### config.mk
export PLATFORM = ihp-sg13g2
export DESIGN_NAME = reg_bank_wb
export DESIGN_NICKNAME = d
export VERILOG_FILES = /design/src/rtl/mips_regfile_pkg.sv /design/src/rtl/reg_scoreboard.sv /design/src/rtl/reg_bank_wb.sv
export SDC_FILE = /design/constraint.sdc
export NUM_CORES = 2
export LEC_CHECK = 0
export BUFFER_PORTS_ARGS = -buffer_cell sg13g2_buf_2
export CAP_MARGIN = 15
export CORE_ASPECT_RATIO = 1.75
export CORE_MARGIN = 24
export CORE_UTILIZATION = 50
export DETAILED_ROUTE_END_ITERATION = 8
export GPL_ROUTABILITY_DRIVEN = 0
export PLACE_DENSITY = 0.7
export SLEW_MARGIN = 30
export SYNTH_ARGS = -nofsm -noshare
export SYNTH_HDL_FRONTEND = slang
export SYNTH_HIERARCHICAL = 1
export SYNTH_SLANG_ARGS = --single-unit
### constraint.sdc
create_clock -name clk -period 7.7 [get_ports clk]
set_input_delay 0.385 -clock clk [delete_from_list [all_inputs] [get_ports clk]]
set_output_delay 0.385 -clock clk [all_outputs]
set_load 0.01 [all_outputs]
### src/rtl/mips_regfile_pkg.sv
// Shared constants for the MIPS register file and the
// destination-select stage.
package mips_regfile_pkg;
  localparam int DATA_WIDTH_DEF = 32;
  localparam int ADDR_WIDTH_DEF = 5;
  localparam logic [4:0] REG_ZERO = 5'd0;
  localparam logic [4:0] REG_RA = 5'd31;
endpackage

### src/rtl/reg_scoreboard.sv
// Pending-write scoreboard: busy bits, set/clear priority,
// write-back-aware hazard lookups and busy popcount.
module reg_scoreboard
  import mips_regfile_pkg::*;
#(
  parameter int ADDR_WIDTH = ADDR_WIDTH_DEF,
  parameter int NUM_REGS = 2 ** ADDR_WIDTH
) (
  input  logic                  clk,
  input  logic                  rst,
  input  logic                  wb_en,
  input  logic [ADDR_WIDTH-1:0] wb_dest,
  input  logic                  set_en,
  input  logic [ADDR_WIDTH-1:0] set_dest,
  input  logic [ADDR_WIDTH-1:0] addr_a,
  input  logic [ADDR_WIDTH-1:0] addr_b,
  input  logic [ADDR_WIDTH-1:0] addr_c,
  output logic                  eff_a,
  output logic                  eff_b,
  output logic                  eff_c,
  output logic [ADDR_WIDTH:0]   busy_count
);
  localparam logic [ADDR_WIDTH-1:0] ZERO = ADDR_WIDTH'(REG_ZERO);

  logic [NUM_REGS-1:0] busy_q, busy_d;
  logic [ADDR_WIDTH:0] cnt_q, cnt_d;

  // A register being written back this cycle no longer blocks.
  always_comb begin
    eff_a = busy_q[addr_a] && !(wb_en && wb_dest == addr_a);
    eff_b = busy_q[addr_b] && !(wb_en && wb_dest == addr_b);
    eff_c = busy_q[addr_c] && !(wb_en && wb_dest == addr_c);
  end

  // Set is applied after clear so a same-cycle reissue stays busy.
  always_comb begin
    busy_d = busy_q;
    if (wb_en) busy_d[wb_dest] = 1'b0;
    if (set_en && set_dest != ZERO) busy_d[set_dest] = 1'b1;
    busy_d[0] = 1'b0;
    if (rst) busy_d = '0;
    cnt_d = '0;
    for (int i = 0; i < NUM_REGS; i++)
      cnt_d = cnt_d + (ADDR_WIDTH+1)'(busy_d[i]);
  end

  always_ff @(posedge clk) begin
    busy_q <= busy_d;
    cnt_q  <= cnt_d;
  end

  assign busy_count = cnt_q;
endmodule

### src/rtl/reg_bank_wb.sv
// Register bank with write-back bypass and a pending-write
// scoreboard that stalls decode on RAW/WAW hazards.
module reg_bank_wb
  import mips_regfile_pkg::*;
#(
  parameter int DATA_WIDTH = DATA_WIDTH_DEF,
  parameter int ADDR_WIDTH = ADDR_WIDTH_DEF,
  parameter int NUM_REGS = 2 ** ADDR_WIDTH
) (
  input  logic                  clk,
  input  logic                  rst,
  input  logic [ADDR_WIDTH-1:0] rs_addr,
  input  logic [ADDR_WIDTH-1:0] rt_addr,
  output logic [DATA_WIDTH-1:0] rs_data,
  output logic [DATA_WIDTH-1:0] rt_data,
  input  logic                  issue_valid,
  input  logic                  issue_wr,
  input  logic [ADDR_WIDTH-1:0] issue_dest,
  output logic                  stall,
  input  logic                  wb_en,
  input  logic [ADDR_WIDTH-1:0] wb_dest,
  input  logic [DATA_WIDTH-1:0] wb_data,
  output logic [ADDR_WIDTH:0]   busy_count
);
  localparam logic [ADDR_WIDTH-1:0] ZERO = ADDR_WIDTH'(REG_ZERO);

  logic [DATA_WIDTH-1:0] regs_q [NUM_REGS];
  logic [DATA_WIDTH-1:0] regs_d [NUM_REGS];
  logic eff_rs, eff_rt, eff_dst;
  logic set_en;

  always_comb begin
    regs_d = regs_q;
    if (wb_en && wb_dest != ZERO) regs_d[wb_dest] = wb_data;
    if (rst)
      for (int i = 0; i < NUM_REGS; i++) regs_d[i] = '0;
  end

  always_ff @(posedge clk) begin
    regs_q <= regs_d;
  end

  always_comb begin
    rs_data = '0;
    rt_data = '0;
    if (rs_addr != ZERO)
      rs_data = (wb_en && wb_dest == rs_addr) ? wb_data : regs_q[rs_addr];
    if (rt_addr != ZERO)
      rt_data = (wb_en && wb_dest == rt_addr) ? wb_data : regs_q[rt_addr];
  end

  always_comb begin
    stall  = issue_valid && (eff_rs || eff_rt || (issue_wr && eff_dst));
    set_en = issue_valid && !stall && issue_wr;
  end

  reg_scoreboard #(
    .ADDR_WIDTH(ADDR_WIDTH),
    .NUM_REGS  (NUM_REGS)
  ) u_sb (
    .clk       (clk),
    .rst       (rst),
    .wb_en     (wb_en),
    .wb_dest   (wb_dest),
    .set_en    (set_en),
    .set_dest  (issue_dest),
    .addr_a    (rs_addr),
    .addr_b    (rt_addr),
    .addr_c    (issue_dest),
    .eff_a     (eff_rs),
    .eff_b     (eff_rt),
    .eff_c     (eff_dst),
    .busy_count(busy_count)
  );
endmodule
==> metrics.txt <==
status=finished with violations; Num CTS Buffers=178; Port Buffer Count=126; slowest cell delay on critical path=0.36 ns; deepest clock path buffer count=4; fin crit period=5.09 ns; Power per Cell Area=104 mW/mm^2; hold bufs inserted after CTS=0; mean area per synthesized cell=17.4 um^2; Crit-path slowest cell=xor2_1; Synth area leaders=dfrbpq_1 (43%), mux4_1 (14%), nand2_1 (13%); Synth Register Bits=1028; unrepaired setup endpoints after global routing=no; final slew viol count=0; Place WS=2.26 ns; CORE AREA=0.234 mm^2; CTS tree=done; max cap viols=0; commonest cells after routing, fill and taps aside=nand2_1 (2158), a21oi_1 (1093), dfrbpq_1 (1028), tiehi (1028), buf_1 (906); post-synthesis sequential area ratio=0.427; PostCTS Resize Cnt=0; Initial Util=0.503; P_int=11100 uW; row cnt=169; WL final=367000 um; routed vias/inst=7.44; top-area cell type share of the netlist area=0.427; Setup violations, final=0; Top cell by count, worst path=buf_1; Clock transition at path regs=0.03 ns; Rel. slew slack=0.507; Setup CP Type=input pin to flop; sw frac=0.181; CP Capture Type=flop; Seq pwr share=0.540; H-tree level count=5; CP arrival=5.38 ns; clock sink total=1028; die area=0.287 mm^2; final worst-path cycle share=0.661; Post-layout nets=8301; final setup margin=2.61 ns; Yosys cell types=43; Vias=61315; Post-Route Skew=0.0155 ns; synthesis warning total=4; Layout area overhead=10.8%; WL/cell=44.5 um; initial antenna violation count=4; Worst-Margin Slew=1.24 ns; critical path startpoint category=input pin; grt ovf=0; Cells after Synth=6795; Clock Power Share=0.384; max-fanout violation count=1; Clk Latency, worst-skew pair=0.43 ns; Antenna Cells=0; Initial DRC Count=6954; GRT Resource Usage Total=0.162; Net Sw Power=2450 uW; Die Height=690 um; hold crit path type=input pin to flop; antenna-violating nets left=0; root buffer cell=buf_16; Leak Pwr=7.08 uW; final hold vios=0; first-pass iteration count of the detailed router=5; number of top-level pins=128; Post-Route Setup TNS=0 ns; worst hold path depth=3; postcts setup bufs=0; WP data required=8.00 ns; first-pass GRT wire length=507000 um; Synth Cell Area=0.118 mm^2; dominant cell type by area after synthesis=dfrbpq_1; largest net degree at the start of global routing=17; FMAX=0.197 GHz; Residual DRC=0; CP max FO=8; failing checks=fanout limit; dpl hpwl=285000 um; Well-Tap Cells=0; VDD IR max=5.47 mV; Gate power share=0.076; layout cell share with drive strength beyond 1=0.0418; vias in the first global route=55625; most common cell after layout, fill and taps aside=nand2_1; chip width=415 um; worst reg-to-reg path cell count=23
==> power by group through the flow <==
stage | Clock, uW | Sequential (uW) | Combinational [uW]
floorplan | 0 | 7360 | 737
global placement | 0 | 7360 | 988
detailed placement | 0 | 7370 | 994
CTS | 5130 | 7310 | 996
global route | 5330 | 7310 | 1080
finish | 5200 | 7310 | 1030
==> cells in the mapped netlist, drive strengths merged <==
master,instances
nand3,72
a21o,24
nand2b,75
o21ai,178
nand3b,14
or3,17
a22oi,129
tiehi,2
mux4,448
dfrbpq,1028
inv,40
xnor2,38
mux2,184
buf,790
nor4,14
nor3,40
a221oi,73
or2,41
xor2,36
nor2b,42
and3,9
a21oi,1094
nor2,174
and2,37
tielo,1
nand2,2159
or4,3
and4,5
nand4,28
==> metrics by stage <==
stage | hold slack (ns) | power (uW) | util | instance area, um^2 | instances
after CTS | 0.0690 | 13400 | 0.558 | 131000 | 8244
after global routing | 0.0403 | 13700 | 0.558 | 131000 | 8244
final | 0.181 | 13500 | 0.558 | 131000 | 8244
after global placement | 0.295 | 8350 | 0.523 | 123000 | 8064
after floorplan | 0.285 | 8090 | - | 125000 | 7821
after detailed placement | 0.302 | 8360 | 0.523 | 123000 | 8064
==> worst paths after layout <==
kind              slack, ns            endpoint            start
setup reg to reg       3.01  u_sb/busy_count[3]  u_sb/busy_q[30]
hold / removal         0.18         regs_q[987]      wb_data[27]
setup / recovery       2.61  u_sb/busy_count[3]    issue_dest[2]
hold reg to reg        0.31         regs_q[436]      regs_q[436]
==> worst max-delay path: cells and delay by family <==
family / cells / cell delay (ns)
AND/OR/NAND/NOR: 7 / 1.24
XOR/XNOR: 5 / 1.17
buffers and inverters: 5 / 0.95
multiplexers: 4 / 0.87
AO/OA/AOI/OAI: 5 / 0.77
==> layout make-up <==
type | instances | area, um^2
clock buffers | 179 | 8120
multi-input cells | 4934 | 56800
repair buffers | 1033 | 7730
fillers | 12632 | 104000
flip-flops and latches | 1028 | 50400
inverters | 40 | 232
tie cells | 1029 | 7470
clock inverters | 1 | 10.9
==> state kept, by name (all words and copies together), names as in the netlist <==
signal and flops:
u_sb/busy_count 5, regs_q 992, u_sb/busy_q 31
==> logic make-up after synthesis <==
kind of cell | after synthesis | share of synthesized area
muxes | 632 | 0.173
DFF | 1028 | 0.427
other | 3 | 0.000185
buffers and inverters | 830 | 0.0912
xor gates and xnor gates | 74 | 0.00911
AOI/OAI and AO/OA | 1498 | 0.121
and+or+nand+nor | 2730 | 0.178
==> metal layers <==
metal   GRT usage  wire length, um
Metal2      0.388           161000
Metal3      0.238           151000
Metal4     0.0352            51800
Metal5    0.00194             2490
No activity file was read; power rests on OpenSTA's default activity.
